## src/rtl/lif_layer_tm_pkg.sv

```systemverilog
`default_nettype none
// +----------------------------------------------------------------------+
// | Module  : lif_layer_tm_pkg                                           |
// | Brief   : Shared types for the time-multiplexed LIF neuron layer     |
// | Rev     : 1.0  initial release                                       |
// +----------------------------------------------------------------------+
package lif_layer_tm_pkg;

  typedef enum logic [1:0] {
    IDLE   = 2'd0,
    UPDATE = 2'd1,
    DONE   = 2'd2
  } fsm_state_t;

  typedef enum logic {
    RST_ZERO = 1'b0,
    RST_SUB  = 1'b1
  } reset_mode_t;

endpackage
`default_nettype wire

```

## src/rtl/lif_layer_tm_if.sv

```systemverilog
`default_nettype none
// +----------------------------------------------------------------------+
// | Module  : lif_layer_tm_if                                            |
// | Brief   : Host-side bus of the LIF layer (step, currents, monitor)   |
// | Rev     : 1.0  initial release                                       |
// +----------------------------------------------------------------------+
interface lif_layer_tm_if #(
  parameter int N = 8,
  parameter int W = 8
);
  localparam int IW = $clog2(N);

  logic          step;
  logic [W-1:0]  thr;
  logic          cur_we;
  logic [IW-1:0] cur_idx;
  logic [W-1:0]  cur_data;
  logic          busy;
  logic          done;
  logic [N-1:0]  spikes;
  logic [IW-1:0] mon_idx;
  logic [W-1:0]  mon_state;

  // Host side
  modport master (
    output step, thr, cur_we, cur_idx, cur_data, mon_idx,
    input  busy, done, spikes, mon_state
  );

  // Layer side
  modport slave (
    input  step, thr, cur_we, cur_idx, cur_data, mon_idx,
    output busy, done, spikes, mon_state
  );
endinterface
`default_nettype wire

```

## src/rtl/lif_layer_tm_update_core.sv

```systemverilog
`default_nettype none
// +----------------------------------------------------------------------+
// | Module  : lif_update_core                                            |
// | Brief   : Combinational single-neuron leak/integrate/fire datapath   |
// | Rev     : 1.0  initial release                                       |
// +----------------------------------------------------------------------+
module lif_update_core
  import lif_layer_tm_pkg::*;
#(
  parameter int W          = 8,
  parameter int BETA_SHIFT = 1,
  parameter int REFRAC     = 2,
  parameter int RESET_MODE = 0,
  parameter int RW         = 2
) (
  input  logic [W-1:0]  i_v,
  input  logic [W-1:0]  i_c,
  input  logic [RW-1:0] i_r,
  input  logic [W-1:0]  i_thr,
  output logic [W-1:0]  o_v_next,
  output logic [RW-1:0] o_r_next,
  output logic          o_spike
);
  localparam logic [RW-1:0] c_REFRAC = RW'(REFRAC);
  localparam reset_mode_t   c_MODE   = reset_mode_t'(RESET_MODE[0]);

  logic [W-1:0] w_leaked;
  logic [W:0]   w_sum;
  logic [W-1:0] w_sat;

  // Leak, saturating integrate, then threshold/refractory decision
  always_comb begin
    w_leaked = i_v - (i_v >> BETA_SHIFT);
    w_sum    = {1'b0, w_leaked} + {1'b0, i_c};
    w_sat    = w_sum[W] ? {W{1'b1}} : w_sum[W-1:0];
    o_v_next = '0;
    o_r_next = '0;
    o_spike  = 1'b0;
    if (i_r != '0) begin
      // Refractory: membrane held at zero, input current ignored
      o_r_next = i_r - RW'(1);
    end else if (w_sat >= i_thr) begin
      o_spike  = 1'b1;
      o_v_next = (c_MODE == RST_SUB) ? (w_sat - i_thr) : '0;
      o_r_next = c_REFRAC;
    end else begin
      o_v_next = w_sat;
    end
  end
endmodule
`default_nettype wire

```

## src/rtl/lif_layer_tm.sv

```systemverilog
`default_nettype none
// +----------------------------------------------------------------------+
// | Module  : lif_layer_tm                                               |
// | Brief   : N-neuron LIF layer, one shared update datapath swept       |
// |           across neurons one per cycle; atomic spike publication     |
// | Rev     : 1.0  initial release                                       |
// +----------------------------------------------------------------------+
module lif_layer_tm
  import lif_layer_tm_pkg::*;
#(
  parameter int N          = 8,
  parameter int W          = 8,
  parameter int BETA_SHIFT = 1,
  parameter int REFRAC     = 2,
  parameter int RESET_MODE = 0,
  parameter int CUR_CLEAR  = 0
) (
  input  logic          clk,
  input  logic          rst_n,
  lif_layer_tm_if.slave bus
);
  localparam int              c_IW   = $clog2(N);
  localparam int              c_RW   = (REFRAC > 0) ? $clog2(REFRAC + 1) : 1;
  localparam logic [c_IW-1:0] c_LAST = c_IW'(N - 1);

  fsm_state_t      r_state;
  logic [c_IW-1:0] r_idx;
  logic [W-1:0]    r_thr;
  logic [N-1:0]    r_shadow;
  logic [N-1:0]    r_spikes;
  logic            r_busy;
  logic            r_done;
  logic [W-1:0]    r_mon;
  logic [W-1:0]    r_mem [N];
  logic [W-1:0]    r_cur [N];
  logic [c_RW-1:0] r_ref [N];

  logic [W-1:0]    w_v_next;
  logic [c_RW-1:0] w_r_next;
  logic            w_spike;

  lif_update_core #(
    .W          (W),
    .BETA_SHIFT (BETA_SHIFT),
    .REFRAC     (REFRAC),
    .RESET_MODE (RESET_MODE),
    .RW         (c_RW)
  ) u_core (
    .i_v      (r_mem[r_idx]),
    .i_c      (r_cur[r_idx]),
    .i_r      (r_ref[r_idx]),
    .i_thr    (r_thr),
    .o_v_next (w_v_next),
    .o_r_next (w_r_next),
    .o_spike  (w_spike)
  );

  // Sweep FSM: owns membranes, refractory counters, shadow and published spikes
  always_ff @(posedge clk) begin
    if (!rst_n) begin
      r_state  <= IDLE;
      r_idx    <= '0;
      r_thr    <= '0;
      r_shadow <= '0;
      r_spikes <= '0;
      r_busy   <= 1'b0;
      r_done   <= 1'b0;
      for (int i = 0; i < N; i++) begin
        r_mem[i] <= '0;
        r_ref[i] <= '0;
      end
    end else begin
      r_done <= 1'b0;
      case (r_state)
        IDLE: begin
          if (bus.step) begin
            r_state <= UPDATE;
            r_busy  <= 1'b1;
            r_idx   <= '0;
            r_thr   <= bus.thr;
          end
        end
        UPDATE: begin
          r_mem[r_idx]    <= w_v_next;
          r_ref[r_idx]    <= w_r_next;
          r_shadow[r_idx] <= w_spike;
          if (r_idx == c_LAST) begin
            r_state <= DONE;
          end else begin
            r_idx <= r_idx + c_IW'(1);
          end
        end
        DONE: begin
          // Publish the whole step at once so the host never sees a partial vector
          r_spikes <= r_shadow;
          r_done   <= 1'b1;
          r_busy   <= 1'b0;
          r_state  <= IDLE;
        end
        default: r_state <= IDLE;
      endcase
    end
  end

  // Current registers: optional clear-after-use, host write placed last so it wins
  always_ff @(posedge clk) begin
    if (!rst_n) begin
      for (int i = 0; i < N; i++) begin
        r_cur[i] <= '0;
      end
    end else begin
      if ((CUR_CLEAR != 0) && (r_state == UPDATE)) begin
        r_cur[r_idx] <= '0;
      end
      if (bus.cur_we && (int'(bus.cur_idx) < N)) begin
        r_cur[bus.cur_idx] <= bus.cur_data;
      end
    end
  end

  // Membrane monitor, bypassing the value being written this cycle
  always_ff @(posedge clk) begin
    if (!rst_n) begin
      r_mon <= '0;
    end else if (int'(bus.mon_idx) >= N) begin
      r_mon <= '0;
    end else if ((r_state == UPDATE) && (bus.mon_idx == r_idx)) begin
      r_mon <= w_v_next;
    end else begin
      r_mon <= r_mem[bus.mon_idx];
    end
  end

  assign bus.busy      = r_busy;
  assign bus.done      = r_done;
  assign bus.spikes    = r_spikes;
  assign bus.mon_state = r_mon;
endmodule
`default_nettype wire
```

## src/flat_wrapper.sv

```systemverilog
// flat-port wrapper written by rule: the top's interface ports become plain ports
module lif_layer_tm_flat import lif_layer_tm_pkg::*;
#(
  parameter int N          = 8,
  parameter int W          = 8,
  parameter int BETA_SHIFT = 1,
  parameter int REFRAC     = 2,
  parameter int RESET_MODE = 0,
  parameter int CUR_CLEAR  = 0
)
  (clk, rst_n, bus_step, bus_thr, bus_cur_we, bus_cur_idx, bus_cur_data, bus_mon_idx, bus_busy, bus_done, bus_spikes, bus_mon_state);
  lif_layer_tm_if #(.N(N), .W(W)) bus_i ();
  input  logic clk;
  input  logic rst_n;
  input wire logic [$bits(bus_i.step)-1:0] bus_step;
  input wire logic [$bits(bus_i.thr)-1:0] bus_thr;
  input wire logic [$bits(bus_i.cur_we)-1:0] bus_cur_we;
  input wire logic [$bits(bus_i.cur_idx)-1:0] bus_cur_idx;
  input wire logic [$bits(bus_i.cur_data)-1:0] bus_cur_data;
  input wire logic [$bits(bus_i.mon_idx)-1:0] bus_mon_idx;
  output wire logic [$bits(bus_i.busy)-1:0] bus_busy;
  output wire logic [$bits(bus_i.done)-1:0] bus_done;
  output wire logic [$bits(bus_i.spikes)-1:0] bus_spikes;
  output wire logic [$bits(bus_i.mon_state)-1:0] bus_mon_state;
  assign bus_i.step = bus_step;
  assign bus_i.thr = bus_thr;
  assign bus_i.cur_we = bus_cur_we;
  assign bus_i.cur_idx = bus_cur_idx;
  assign bus_i.cur_data = bus_cur_data;
  assign bus_i.mon_idx = bus_mon_idx;
  assign bus_busy = bus_i.busy;
  assign bus_done = bus_i.done;
  assign bus_spikes = bus_i.spikes;
  assign bus_mon_state = bus_i.mon_state;
  lif_layer_tm #(.N(N), .W(W), .BETA_SHIFT(BETA_SHIFT), .REFRAC(REFRAC), .RESET_MODE(RESET_MODE), .CUR_CLEAR(CUR_CLEAR)) u_core (.clk(clk), .rst_n(rst_n), .bus(bus_i));
endmodule
```

## config.mk

```make
export PLATFORM = ihp-sg13g2
export DESIGN_NAME = lif_layer_tm_flat
export DESIGN_NICKNAME = d
export VERILOG_FILES = /design/src/rtl/lif_layer_tm_pkg.sv /design/src/rtl/lif_layer_tm_if.sv /design/src/rtl/lif_layer_tm_update_core.sv /design/src/rtl/lif_layer_tm.sv /design/src/flat_wrapper.sv
export SDC_FILE = /design/constraint.sdc
export NUM_CORES = 1
export LEC_CHECK = 0
export ABC_AREA = 0
export BUFFER_PORTS_ARGS = -buffer_cell sg13g2_buf_2
export CAP_MARGIN = 20
export CELL_PAD_IN_SITES_DETAIL_PLACEMENT = 0
export CELL_PAD_IN_SITES_GLOBAL_PLACEMENT = 1
export CORE_ASPECT_RATIO = 0.8
export CORE_MARGIN = 20
export CORE_UTILIZATION = 25
export CTS_CLUSTER_DIAMETER = 80
export DETAILED_ROUTE_END_ITERATION = 16
export GPL_ROUTABILITY_DRIVEN = 1
export GPL_TIMING_DRIVEN = 0
export PLACE_DENSITY = 0.57
export SETUP_SLACK_MARGIN = 0.02
export SLEW_MARGIN = 20
export SYNTH_ARGS = -nofsm -noshare
export SYNTH_HDL_FRONTEND = slang
export SYNTH_SLANG_ARGS = --single-unit
```

## constraint.sdc

```tcl
create_clock -name clk -period 2.85 [get_ports clk]
set_input_delay 0.1425 -clock clk [delete_from_list [all_inputs] [get_ports clk]]
set_output_delay 0.1425 -clock clk [all_outputs]
set_load 0.1 [all_outputs]
```

==> results of run 1 <==
## flip-flops by register name, indices dropped and copies added (netlist names), named ones only
signal,count
u_core.bus.busy,1
u_core.bus.done,1
u_core.bus.mon_state,8
u_core.bus.spikes,8
u_core.r_cur,64
u_core.r_idx,3
u_core.r_mem,64
u_core.r_ref,16
u_core.r_shadow,8
u_core.r_state,2
u_core.r_thr,8
## routing by layer
| layer | vias to the layer above | track usage (%) | share of wire [%] |
|---|---|---|---|
| Metal5 | - | 0 | 0.055 |
| Metal4 | 2 | 0.0977 | 1.8 |
| Metal3 | 176 | 12.5 | 50 |
| Metal1 | 5235 | - | - |
| Metal2 | 4790 | 15.1 | 48 |
## cells in the mapped netlist, drive strengths merged, types with 8 or more instances
master,instances
a21oi,46
a221oi,15
a22oi,32
and2,25
and3,8
buf,123
dfrbpq,186
inv,18
mux2,44
mux4,53
nand2,292
nand2b,19
nand3,19
nand4,14
nor2,59
nor2b,11
nor3,50
o21ai,167
or2,13
## worst register-to-register path, stage by stage, from the launching register on
cell             delay, ps
sg13g2_dfrbpq_2        190
sg13g2_buf_16           80
sg13g2_buf_16           80
sg13g2_buf_16           80
sg13g2_buf_16           70
sg13g2_buf_16           80
sg13g2_buf_16           80
sg13g2_buf_16           80
sg13g2_nand2b_1         80
sg13g2_o21ai_1         130
sg13g2_mux4_1          260
sg13g2_buf_2           120
sg13g2_a21oi_2          60
sg13g2_a22oi_1         140
sg13g2_a22oi_1         110
sg13g2_a221oi_1        160
sg13g2_buf_4           140
sg13g2_buf_8            80
sg13g2_a221oi_1        120
sg13g2_buf_1           110
sg13g2_nor2_2           40
sg13g2_a22oi_1         100
sg13g2_buf_2           130
sg13g2_buf_8            90
sg13g2_or4_1           160
sg13g2_a221oi_1        280
## per-stage QoR
step                      util [%]  power, W  setup WS, ps  TNS [ps]
after floorplan                  -   0.00405           374         0
after CTS                     33.0   0.00801          -348    -19150
after detailed placement      28.3   0.00424         -2200   -167870
after global routing          33.3   0.00822          -557    -41450
after global placement        27.5   0.00420          -401    -25100
final                         33.3   0.00801          -406    -25940
## repair_timing
| item | CTS | global route |
|---|---|---|
| pin swaps | 78 | 32 |
| resized for setup | 127 | 25 |
| hold buffers | 8 | 0 |
| setup buffers | 80 | 16 |
| hold endpoints to repair | 8 | 0 |
| setup endpoints to repair | 96 | 88 |
## power groups by stage
stage / logic, W / registers, W / clock network (W)
floorplan: 0.000409 / 0.00364 / 0
global placement: 0.000573 / 0.00363 / 0
detailed placement: 0.000612 / 0.00363 / 0
CTS: 0.000845 / 0.00361 / 0.00355
global route: 0.000946 / 0.00361 / 0.00366
finish: 0.000892 / 0.00361 / 0.00351
## area by class of cell
type,instances,area share [%]
clock buffer,49,8.15
sequential,186,33.4
multi-input combinational,909,37.1
timing repair buffer,209,9.42
inverter,18,0.359
clock inverter,6,0.120
tie,186,4.95
buffer,118,6.45
## layout by cell type (no fill, tap or decap), types with 24 or more instances in the layout
cell             netlist  layout
sg13g2_a21oi_1        39      32
sg13g2_buf_8          19      39
sg13g2_mux4_1         53      53
sg13g2_tiehi           1     186
sg13g2_inv_1          18      24
sg13g2_buf_1          59     168
sg13g2_o21ai_1       167     167
sg13g2_mux2_1         36      33
sg13g2_and2_1         25      25
sg13g2_nor3_1         50      45
sg13g2_a22oi_1        32      32
sg13g2_buf_4          29      38
sg13g2_buf_2           8      51
sg13g2_nor2_1         55      51
sg13g2_buf_16          8      72
sg13g2_dfrbpq_1      186     185
sg13g2_nand2_1       291     289
## kinds of logic (layout without fill, tap and decap cells)
family	count (synthesis)	count (layout)
AND/OR/NAND/NOR	534	534
AO/OA/AOI/OAI	264	264
flip-flops	186	186
buffers and inverters	141	400
multiplexers	97	97
XOR/XNOR	14	14
other	1	186
## final timing paths
path	slack, ps	from	endpoint	cells after the start
max	-410	flop	u_core.bus.mon_state[5]$_SDFF_PN0_	25
min	60	bus_step	u_core.bus.busy$_SDFFE_PN0P_	3
max reg2reg	-410	flop	u_core.bus.mon_state[5]$_SDFF_PN0_	25
min reg2reg	280	u_core.r_shadow[6]$_SDFFE_PN0P_	u_core.r_shadow[6]$_SDFFE_PN0P_	2
==> results by stage, run 1 <==
Run status:
- The run finished, with violations left.
- The final reports fail on max-fanout violations, negative setup slack.

Synthesis:
- The leading register cell type out of synthesis is sg13g2_dfrbpq_1.
- The netlist area before placement is 0.0210 sq mm.
- The top-area cell type share of the netlist area is between 40% and 50%.
- In the post-synthesis netlist, the biggest area contributors are sg13g2_dfrbpq_1, sg13g2_nand2_1, sg13g2_mux4_1.
- Of the post-synthesis cell area, the part taken by muxes is between 10% and 20%.
- The cell count after synthesis is about 1200.
- For this run, the number of Yosys warnings is 1.
- By area, the combinational part of the netlist is dominated by simple AND/OR/NAND/NOR gates.
- Of the synthesized area, sequential elements account for 43.5%.
- A synthesized cell averages between 15 and 20 sq um.
- The post-synthesis sequential element count is roughly 190.
- The number of distinct library cells after synthesis is 37.
- Summing the areas of all and, or, nand and nor instances in the mapped netlist gives approximately a fifth of the synthesized area.
- The library cell occupying the most area in the post-synthesis netlist is sg13g2_dfrbpq_1.
- The synthesized netlist devotes 12.3% of its cell area to compound gates.
- After Yosys synthesis, XOR and XNOR cells account for 0.970% of the synthesized area.

Placed design:
- The total placed instance area is around 0.023 sq mm.
- Input and output buffers added on the ports amount to 30.
- Routability-driven placement finished with a final weighted congestion of about 0.46.
- The wire-length estimate of the detail-placed layout is between 40 and 50 mm.
- The number of placed instances, taps included, is 1532.

Drt:
- The post-detailed-route wirelength per cell is around 34 um.
- The count of vias placed by the detailed router is ~10000.
- The remaining number of nets flagged by the antenna check after routing is 0.
- The first routing iteration left 474 violations.
- The average via count per standard cell is between 6 and 7.
- Summed over all layers, the routed wires come to ~58 mm.
- Wire segments on Metal3 add up to roughly 29 mm in the final route.
- For this run, the detailed router's first-pass iteration total came to 4.
- For this block, wires on Metal2 add up to ~28 mm.
- The length of routed Metal4 wiring is about 1 mm.
- For this run, design rule violations remaining after detail routing come to 0.

Final layout:
- The count of inserted antenna diode cells is 0.
- The synthesis-to-finish area growth is 30.1%.
- Summing all multi-input logic gate instances after layout gives 0.0101 sq mm.
- The flip-flop and latch area is between 0.009 and 0.01 sq mm.
- After the last flow step, the layout net total stands at 1703.
- The share of cells above drive strength 1 is 14.6%.
- The post-route standard cell area excluding fillers is between 0.02 and 0.03 sq mm.
- The total of fill cells in the finished design is ~5300.
- After the flow finishes, the layout carries non-filler instances totaling around 1700.

Die:
- The chip height is 299 um.
- In this run the count of I/O pins placed on the die edge is 44.
- The number of cell rows is between 60 and 70.
- The initial core utilization is approximately 26%.
- The die covers roughly 0.11 sq mm.
- During tapcell insertion the tool placed 0 well taps.
- The placeable core region is approximately 0.082 sq mm.
- The die extent in x is 364 um.

Setup path:
- For this run, the slowest stage of the critical path takes roughly 280 ps.
- The required arrival time at the worst endpoint is slightly below 3000 ps.
- The highest fanout seen on the critical path is 8.
- The capturing element type of the critical path is a flop.
- The classification of the worst setup path is reg2reg.
- The cell seen most often among critical-path stages is sg13g2_buf_16.
- Among all stages on the critical path, the largest delay is contributed by sg13g2_a221oi_1.
- The critical path contains buffers and inverters numbering 13 combined.
- The worst setup path is launched from a flop.
- The critical path's top delay family is buffers and inverters.
- The arrival time reported for the critical path endpoint is ~3300 ps.

Power:
- VDD sags by at most 9050 uV.
- The power spent charging and discharging nets is around 0.0014 W.
- Cell internal power was estimated by the tool at approximately 0.0066 W.
- In this run the static leakage power is 3600 nW.
- In this run, the clock network consumes between 40% and 50% of the power.
- Of the total power, registers draw between 40% and 50%.
- Net switching is between 15 and 20% of the power.
- Combinational logic is responsible for 11.1% of the overall power.
- The power density relative to cell area is 294 mW/mm^2.

Clocking:
- Clock tree synthesis found a total of 186 sinks.
- The maximum buffer depth of the clock tree is 3.
- The total CTS buffers is a little under 50.
- The root buffer cell chosen for the clock tree is sg13g2_buf_16.
- The clock-pin slew on the worst setup and hold paths is ~20 ps.
- TritonCTS built the clock tree.
- The clock reaches the later pin of the worst-skew pair after just under 300 ps.
- The count of H-tree levels built during CTS is 5.

Global route:
- The via count of the first global-routing pass is about 11000.
- The pin count of the biggest net entering global routing is 17.
- The total overflow left after global routing is 0.
- The first global-routing pass estimated about 84 mm of wire.
- The number of antenna violations at the first check in global routing is 0.
- The total routing usage reported by global routing is 6.87%.

STA:
- The max-fanout violation count is 1.
- Setup repair after global routing could not meet its margin everywhere.
- The worst path uses 114% of the clock period.
- The count of pins over their slew limit came to 0.
- Hold is met by slightly below 60 ps.
- In this run the tightest slew margin relative to its limit is 73.5%.
- The final-report setup violation count is 88.
- The final period demand of the worst path is ~3300 ps.
- The least setup slack across all paths after layout is -406 ps.
- The number of hold violations in the final report is 0.
- Static timing analysis puts the maximum clock frequency at between 300 and 400 MHz.
- For the pin with the worst max-slew slack, the measured transition is roughly 670 ps.
- The worst clock skew is a little under 6 ps.

Hold path:
- The class of the most critical hold timing path is in2reg.

Job:
- The number of maximum-capacitance constraint violations is 0.
Note: power is estimated with default switching activity, not from simulation.
==> run 2: changes to the inputs <==
--- a/config.mk
+++ b/config.mk
@@ -10,7 +10,7 @@
 export CAP_MARGIN = 20
 export CELL_PAD_IN_SITES_DETAIL_PLACEMENT = 0
 export CELL_PAD_IN_SITES_GLOBAL_PLACEMENT = 1
-export CORE_ASPECT_RATIO = 0.8
+export CORE_ASPECT_RATIO = 0.5
 export CORE_MARGIN = 20
 export CORE_UTILIZATION = 25
 export CTS_CLUSTER_DIAMETER = 80
==> results by stage, run 2 (same netlist as run 1, synthesis figures left out) <==
Run status:
- The flow ran to the end, but the final reports show violations.
- The final reports fail on max-fanout violations, negative setup slack.

Global route:
- The number of antenna violations at the first check in global routing is 0 (unchanged).
- The via count of the first global-routing pass is 10328 (-3.7%).
- The total global routing overflow was 0 (unchanged).
- The pin count of the biggest net entering global routing came to 17 (unchanged).
- The wire length of the first global-routing pass is 83.2 mm (-0.40%).
- The total routing usage reported by global routing is 6.87% (about the same).

Placed design:
- The detailed placer's ending HPWL is 43.7 mm (-0.34%).
- The final weighted congestion in routability-driven placement is 0.455 (-1.2%).
- The placement-stage worst setup slack is -2260 ps (-61.2 ps).
- The placed cell count was 1532 (unchanged).
- The number of buffers inserted by port buffering came to 30 (unchanged).

Setup path:
- The required arrival time at the worst endpoint is 3000 ps (+60 ps).
- The critical path's slowest cell is sg13g2_mux4_1.
- STA classifies the critical path endpoint as a flop.
- The classification of the worst setup path is reg2reg.
- The worst stage delay on the critical path is 240 ps (-40 ps).
- The worst setup path is launched from a flop.
- The critical path's top delay family is buffers and inverters.
- The number of buffers and inverters on the critical path came to 14 (+1).
- In this design, the critical path's most frequently occurring cell is sg13g2_buf_16.
- The highest fanout seen on the critical path came to 8 (unchanged).
- The arrival time reported for the critical path endpoint is 3270 ps (-70 ps).

Clocking:
- The count of H-tree levels built during CTS was 5 (unchanged).
- The total CTS buffers came to 49 (unchanged).
- TritonCTS built the clock tree.
- The clock-pin slew on the worst setup and hold paths came to 20 ps (about the same).
- Clock tree synthesis selected as its root buffer the cell sg13g2_buf_16.
- The count of clock tree sinks came to 186 (unchanged).
- The insertion delay to the later sink of the worst-skew pair is 300 ps (about the same).
- The maximum buffer depth of the clock tree is 3 (unchanged).

STA:
- The count of pins over their slew limit came to 0 (unchanged).
- The least setup slack across all paths after layout came to -279 ps (+127 ps).
- The fraction of the cycle the final worst path needs is 110% (-4.5 points).
- The maximum clock rate is 320 MHz (+4.1%).
- The worst hold-check slack is 49.9 ps (-9.26 ps).
- The transition time of the tightest slew-check pin is 633 ps (-32.5 ps).
- Setup repair after global routing could not meet its margin everywhere.
- The final period demand of the worst path was 3130 ps (-127 ps).
- The worst clock skew was 6.45 ps (+0.680 ps).
- The number of hold violations in the final report was 0 (unchanged).
- The max-fanout violation count came to 1 (unchanged).
- The worst relative slew slack came to 74.8% (+1.3 points).
- The final-report setup violation count is 88 (unchanged).

Final layout:
- The commonest non-fill, non-tap cell in the layout is sg13g2_nand2_1.
- The synthesis-to-finish area growth is 29.1%.
- The count of inserted antenna diode cells is 0 (unchanged).
- The final standard cell count with taps included and fillers excluded is 1662 (-1.1%).
- The largest registers in the layout are u_core.r_cur (64), u_core.r_mem (64), u_core.r_ref (16).
- The number of nets at the end of the flow came to 1684 (-1.1%).
- In the layout the commonest cells are sg13g2_nand2_1, sg13g2_tiehi, sg13g2_dfrbpq_1, sg13g2_o21ai_1, sg13g2_buf_1.
- The share of cells above drive strength 1 is 14.6% (-0.073 points).

Drt:
- The residual DRC count is 0 (unchanged).
- The violation count after the first detailed-route iteration is 468 (-1.3%).
- The count of vias placed by the detailed router is 10146 (-0.56%).
- The remaining number of nets flagged by the antenna check after routing is 0 (unchanged).
- The average via count per standard cell is 6.10 (+0.58%).
- The first-pass iteration count of the detailed router is 5 (+1).
- The post-detailed-route wirelength per cell is 35.2 um (+2.6%).
- The routed wire length is 58.5 mm (+1.5%).

Die:
- The initial core utilization was 25.6% (about the same).
- The count of inserted tapcells is 0 (unchanged).
- The die area is 0.110 sq mm (+1.2%).
- The chip height came to 245 um (-18%).
- The placeable core region is 0.0819 sq mm (about the same).
- The die extent in x is 449 um (+24%).
- The number of cell rows is 53 (-21%).
- The number of primary I/O pins is 44 (unchanged).

Power:
- The total power after layout is 0.00800 W (about the same).
- The power density relative to cell area was 296 mW/mm^2 (+0.75%).
- The worst voltage drop across the vdd grid is 13900 uV (+54%).
- The leakage power was 3600 nW (+0.23%).

Hold path:
- The class of the most critical hold timing path is in2reg.

Job:
- The number of maximum-capacitance constraint violations is 0 (unchanged).
-- run 2: cell type report --
| type | instances | area, sq um |
|---|---|---|
| inverters | 18 | 98.0 |
| repair buffers | 191 | 2400 |
| fillers | 5342 | 54900 |
| clock buffers | 49 | 2220 |
| flip-flops and latches | 186 | 9110 |
| plain buffers | 117 | 1730 |
| tie cells | 186 | 1350 |
| multi-input cells | 909 | 10100 |
| clock inverters | 6 | 32.7 |
-- run 2: where the power goes --
group          internal (W)  total, W  switching [W]
clock               0.00250   0.00350        0.00100
sequential          0.00359   0.00361      0.0000153
combinational      0.000480  0.000897       0.000416
-- run 2: worst paths after layout --
path / slack (ps) / from / cells after the start / to
worst max-delay path: -280 / flop / 26 / u_core.r_ref[0][1]$_SDFFCE_PN0P_
worst min-delay path: 50 / bus_step / 3 / u_core.bus.busy$_SDFFE_PN0P_
worst max register to register: -280 / flop / 26 / u_core.r_ref[0][1]$_SDFFCE_PN0P_
worst min register to register: 280 / u_core.r_shadow[3]$_SDFFE_PN0P_ / 2 / u_core.r_shadow[3]$_SDFFE_PN0P_
-- run 2: repair_timing --
action                                  4_1_cts  5_1_grt
gates resized for setup                     111       30
endpoints found under the setup margin       96       88
setup buffers                                57       19
hold buffers                                  8        0
pin swaps                                    56       39
hold endpoints to repair                      8        0
-- run 2: metrics by stage --
| stage | cell area (sq um) | util, % | setup TNS [ps] |
|---|---|---|---|
| floorplan | 22300 | - | 0 |
| global placement | 22600 | 27.6 | -14710 |
| detailed placement | 23200 | 28.3 | -174700 |
| CTS | 26700 | 32.6 | -17080 |
| global route | 27100 | 33.0 | -37900 |
| finish | 27100 | 33.0 | -18420 |
-- run 2: worst reg2reg max path, stage delays in order (launching register included) --
cell and delay, ps:
sg13g2_dfrbpq_2 200, sg13g2_buf_16 80, sg13g2_buf_16 70, sg13g2_buf_16 80, sg13g2_buf_16 90, sg13g2_buf_16 80, sg13g2_buf_16 70, sg13g2_buf_16 80
sg13g2_mux4_1 240, sg13g2_mux2_2 210, sg13g2_buf_8 110, sg13g2_buf_8 80, sg13g2_and2_1 80, sg13g2_mux2_2 140, sg13g2_nor3_1 110, sg13g2_a221oi_1 140
sg13g2_buf_1 100, sg13g2_nand4_1 50, sg13g2_nand4_1 140, sg13g2_a21o_1 140, sg13g2_a22oi_1 80, sg13g2_buf_2 110, sg13g2_o21ai_1 120, sg13g2_buf_4 130
sg13g2_buf_8 80, sg13g2_buf_16 80, sg13g2_o21ai_1 100
-- run 2: layer usage --
metal	routed length, um	vias to the layer above	track usage, %
Metal4	1570	15	0.101
Metal1	-	5201	-
Metal2	29700	4701	16.4
Metal5	163	-	0
Metal3	27100	229	11.5
==> run 3: changes to the inputs <==
--- a/config.mk
+++ b/config.mk
@@ -6,7 +6,6 @@
 export NUM_CORES = 1
 export LEC_CHECK = 0
 export ABC_AREA = 0
-export BUFFER_PORTS_ARGS = -buffer_cell sg13g2_buf_2
 export CAP_MARGIN = 20
 export CELL_PAD_IN_SITES_DETAIL_PLACEMENT = 0
 export CELL_PAD_IN_SITES_GLOBAL_PLACEMENT = 1
@@ -15,9 +14,11 @@
 export CORE_UTILIZATION = 25
 export CTS_CLUSTER_DIAMETER = 80
 export DETAILED_ROUTE_END_ITERATION = 16
+export DONT_BUFFER_PORTS = 1
 export GPL_ROUTABILITY_DRIVEN = 1
 export GPL_TIMING_DRIVEN = 0
-export PLACE_DENSITY = 0.57
+export PLACE_DENSITY = 0.56
+export REMOVE_ABC_BUFFERS = 1
 export SETUP_SLACK_MARGIN = 0.02
 export SLEW_MARGIN = 20
 export SYNTH_ARGS = -nofsm -noshare
==> results by stage, run 3 (same netlist as run 1, synthesis figures left out) <==
Job:
- The number of maximum-capacitance constraint violations is 0 (unchanged).

Clocking:
- The total CTS buffers came to 49 (unchanged).
- The cell sitting at the root of the clock tree is a sg13g2_buf_16.
- TritonCTS built the clock tree.
- The count of clock tree sinks is 186 (unchanged).
- The clock-pin slew on the worst setup and hold paths is 20 ps (about the same).
- The maximum buffer depth of the clock tree is 3 (unchanged).
- The count of H-tree levels built during CTS is 5 (unchanged).
- The insertion delay to the later sink of the worst-skew pair is 310 ps (about the same).

Setup path:
- The arrival time reported for the critical path endpoint is 3150 ps (-120 ps).
- The cell seen most often among critical-path stages is sg13g2_buf_1.
- The critical path's top delay family is buffers and inverters.
- The highest fanout seen on the critical path is 7 (-1).
- The type of element launching the critical path is a flop.
- By startpoint and endpoint, the worst setup path is classified as reg2reg.
- Walking the worst path, the cells encountered are buf_16 -> mux4_1 -> mux2_2 -> and4_2 -> buf_8 -> nor3_2 -> a22oi_1 -> buf_2 -> a221oi_1 -> buf_1 -> nand4_1 -> nand4_1 -> buf_1 -> a22oi_1 -> o21ai_1 -> buf_4 -> buf_16 -> buf_1 -> buf_8 -> a21oi_1 -> nor2_2.
- The number of buffers and inverters on the critical path is 9 (-5).
- The critical path's slowest cell is sg13g2_mux2_2.
- The required arrival time at the worst endpoint was 3020 ps (+20 ps).
- The worst-case register-to-register setup slack is -140 ps (+140 ps).
- The worst stage delay on the critical path is 240 ps (about the same).
- The capturing element type of the critical path is a flop.

Final layout:
- The flip-flop and latch area is 0.00912 sq mm (about the same).
- The count of inserted antenna diode cells is 0 (unchanged).
- The library cell used most frequently in the layout, excluding fill and tap cells, is sg13g2_nand2_1.
- The final core utilization is 31.4% (-1.7 points).
- In the final layout, the registers with the most flip-flops are u_core.r_cur (64), u_core.r_mem (64), u_core.r_ref (16).
- The share of cells above drive strength 1 is 11.4% (-3.2 points).
- In the layout the commonest cells are sg13g2_nand2_1, sg13g2_tiehi, sg13g2_dfrbpq_1, sg13g2_o21ai_1, sg13g2_buf_1.
- The area occupied by multi-input gates is 0.0102 sq mm (+0.39%).
- The post-route standard cell area excluding fillers came to 0.0257 sq mm (-5.1%).
- Relative to the synthesized area, the layout overhead comes to 22.6%.
- The final standard cell count with taps included and fillers excluded came to 1575 (-5.2%).
- The number of nets at the end of the flow was 1597 (-5.2%).
- The total of fill cells in the finished design is 5377 (+0.66%).

Die:
- The die area is 0.110 sq mm (unchanged).
- The number of cell rows is 53 (unchanged).
- The placeable core region came to 0.0819 sq mm (unchanged).
- The number of primary I/O pins was 44 (unchanged).
- The die extent in x is 449 um (unchanged).
- The chip height is 245 um (unchanged).
- The count of inserted tapcells is 0 (unchanged).
- The initial core utilization was 25.6% (unchanged).

Drt:
- The residual DRC count is 0 (unchanged).
- The remaining number of nets flagged by the antenna check after routing is 0 (unchanged).
- The average via count per standard cell is 6.18 (+1.2%).
- The post-detailed-route wirelength per cell is 32.7 um (-7.3%).
- The routed wire length is 51.4 mm (-12%).
- The count of vias placed by the detailed router is 9726 (-4.1%).
- The violation count after the first detailed-route iteration was 464 (-0.85%).
- The first-pass iteration count of the detailed router is 4 (-1).

Run status:
- The run finished, with violations left.
- The checks that failed: max-fanout violations, negative setup slack.

STA:
- The worst hold-check slack is 2.79 ps (-47.1 ps).
- The final-report setup violation count is 69 (-22%).
- The maximum clock rate is 335 MHz (+4.7%).
- The count of pins over their slew limit is 0 (unchanged).
- The sum of negative setup slack is -3240 ps (+15180 ps).
- The worst relative slew slack is 82.5% (+7.7 points).
- The fraction of the cycle the final worst path needs came to 105% (-5.0 points).
- The transition time of the tightest slew-check pin is 439 ps (-193 ps).
- The final period demand of the worst path was 2990 ps (-141 ps).
- Setup repair after global routing could not meet its margin everywhere.
- The worst clock skew is 16.0 ps (+9.56 ps).
- The least setup slack across all paths after layout is -137 ps (+141 ps).
- The max-fanout violation count is 1 (unchanged).
- The number of hold violations in the final report was 0 (unchanged).

Global route:
- The total global routing overflow is 0 (unchanged).
- The number of antenna violations at the first check in global routing is 0 (unchanged).
- The pin count of the biggest net entering global routing was 80 (+63).
- The wire length of the first global-routing pass is 75.7 mm (-9.1%).
- The via count of the first global-routing pass came to 9919 (-4.0%).
- The total routing usage reported by global routing was 6.09% (-0.77 points).

Power:
- The leakage power is 3670 nW (+1.7%).
- The worst voltage drop across the vdd grid is 7970 uV (-43%).
- The power density relative to cell area came to 304 mW/mm^2 (+2.7%).

Placed design:
- The detailed placer's ending HPWL came to 36.9 mm (-16%).
- The total placed instance area came to 0.0213 sq mm (-8.2%).
- The final weighted congestion in routability-driven placement is 0.465 (+2.3%).
- The number of buffers inserted by port buffering is 0 (-100%).
- The placed cell count came to 1395 (-8.9%).

Hold path:
- The tightest min-delay check is of the in2reg type.
[run 3: cell count changes in the layout (fill, tap and decap cells not counted), sizes merged]
| cell | change |
|---|---|
| dlygate4sd3 | +12 |
| buf | -99 |
[run 3: layer usage]
layer | vias up | GRT usage, % | wire [um] | part of all wire, %
Metal3 | 174 | 10.1 | 23200 | 45
Metal4 | 4 | 0 | 1070 | 2.1
Metal2 | 4533 | 14.8 | 27100 | 53
Metal5 | - | 0 | 20 | 0.039
Metal1 | 5015 | - | - | -
[run 3: worst paths after layout]
check | from | cells after the start | endpoint
max | flop | 21 | u_core.bus.mon_state[2]$_SDFF_PN0_
min | rst_n | 2 | u_core.r_cur[2][4]$_SDFFCE_PN0P_
max reg2reg | flop | 21 | u_core.bus.mon_state[2]$_SDFF_PN0_
min reg2reg | u_core.r_ref[1][0]$_SDFFCE_PN0P_ | 2 | u_core.r_ref[1][0]$_SDFFCE_PN0P_
[run 3: timing repair]
action,in CTS,in global routing
setup buffers,88,20
endpoints found under the setup margin,88,88
hold buffers,19,1
gates resized for setup,129,23
pin swaps,57,30
endpoints found under the hold margin,89,2
[run 3: layout make-up]
class | instances | area share, %
flip-flops and latches | 186 | 35.5
multi-input cells | 909 | 39.5
inverters | 18 | 0.381
clock inverters | 6 | 0.127
repair buffers | 221 | 10.6
tie cells | 186 | 5.25
clock buffers | 49 | 8.65
[run 3: report_power, final]
group | switching (W) | internal [W]
sequential | 0.0000309 | 0.00359
clock | 0.00103 | 0.00250
combinational | 0.000317 | 0.000332
total | 0.00138 | 0.00642
[run 3: per-stage QoR]
| stage | setup WS [ps] | total power [W] |
|---|---|---|
| 6_report | -137 | 0.00780 |
| 5_1_grt | -267 | 0.00801 |
| 4_1_cts | -34.2 | 0.00781 |
| 3_5_place_dp | -2290 | 0.00409 |
| 3_3_place_gp | -3510 | 0.00407 |
| 2_1_floorplan | -1580 | 0.00394 |
[run 3: worst reg2reg max path: cells and delay by family, from the launching register on]
| kind | cells | stage delay (ps) |
|---|---|---|
| AND/OR/NAND/NOR | 5 | 610 |
| flip-flops | 1 | 220 |
| buffers and inverters | 9 | 990 |
| AO/OA/AOI/OAI | 5 | 600 |
| multiplexers | 2 | 470 |
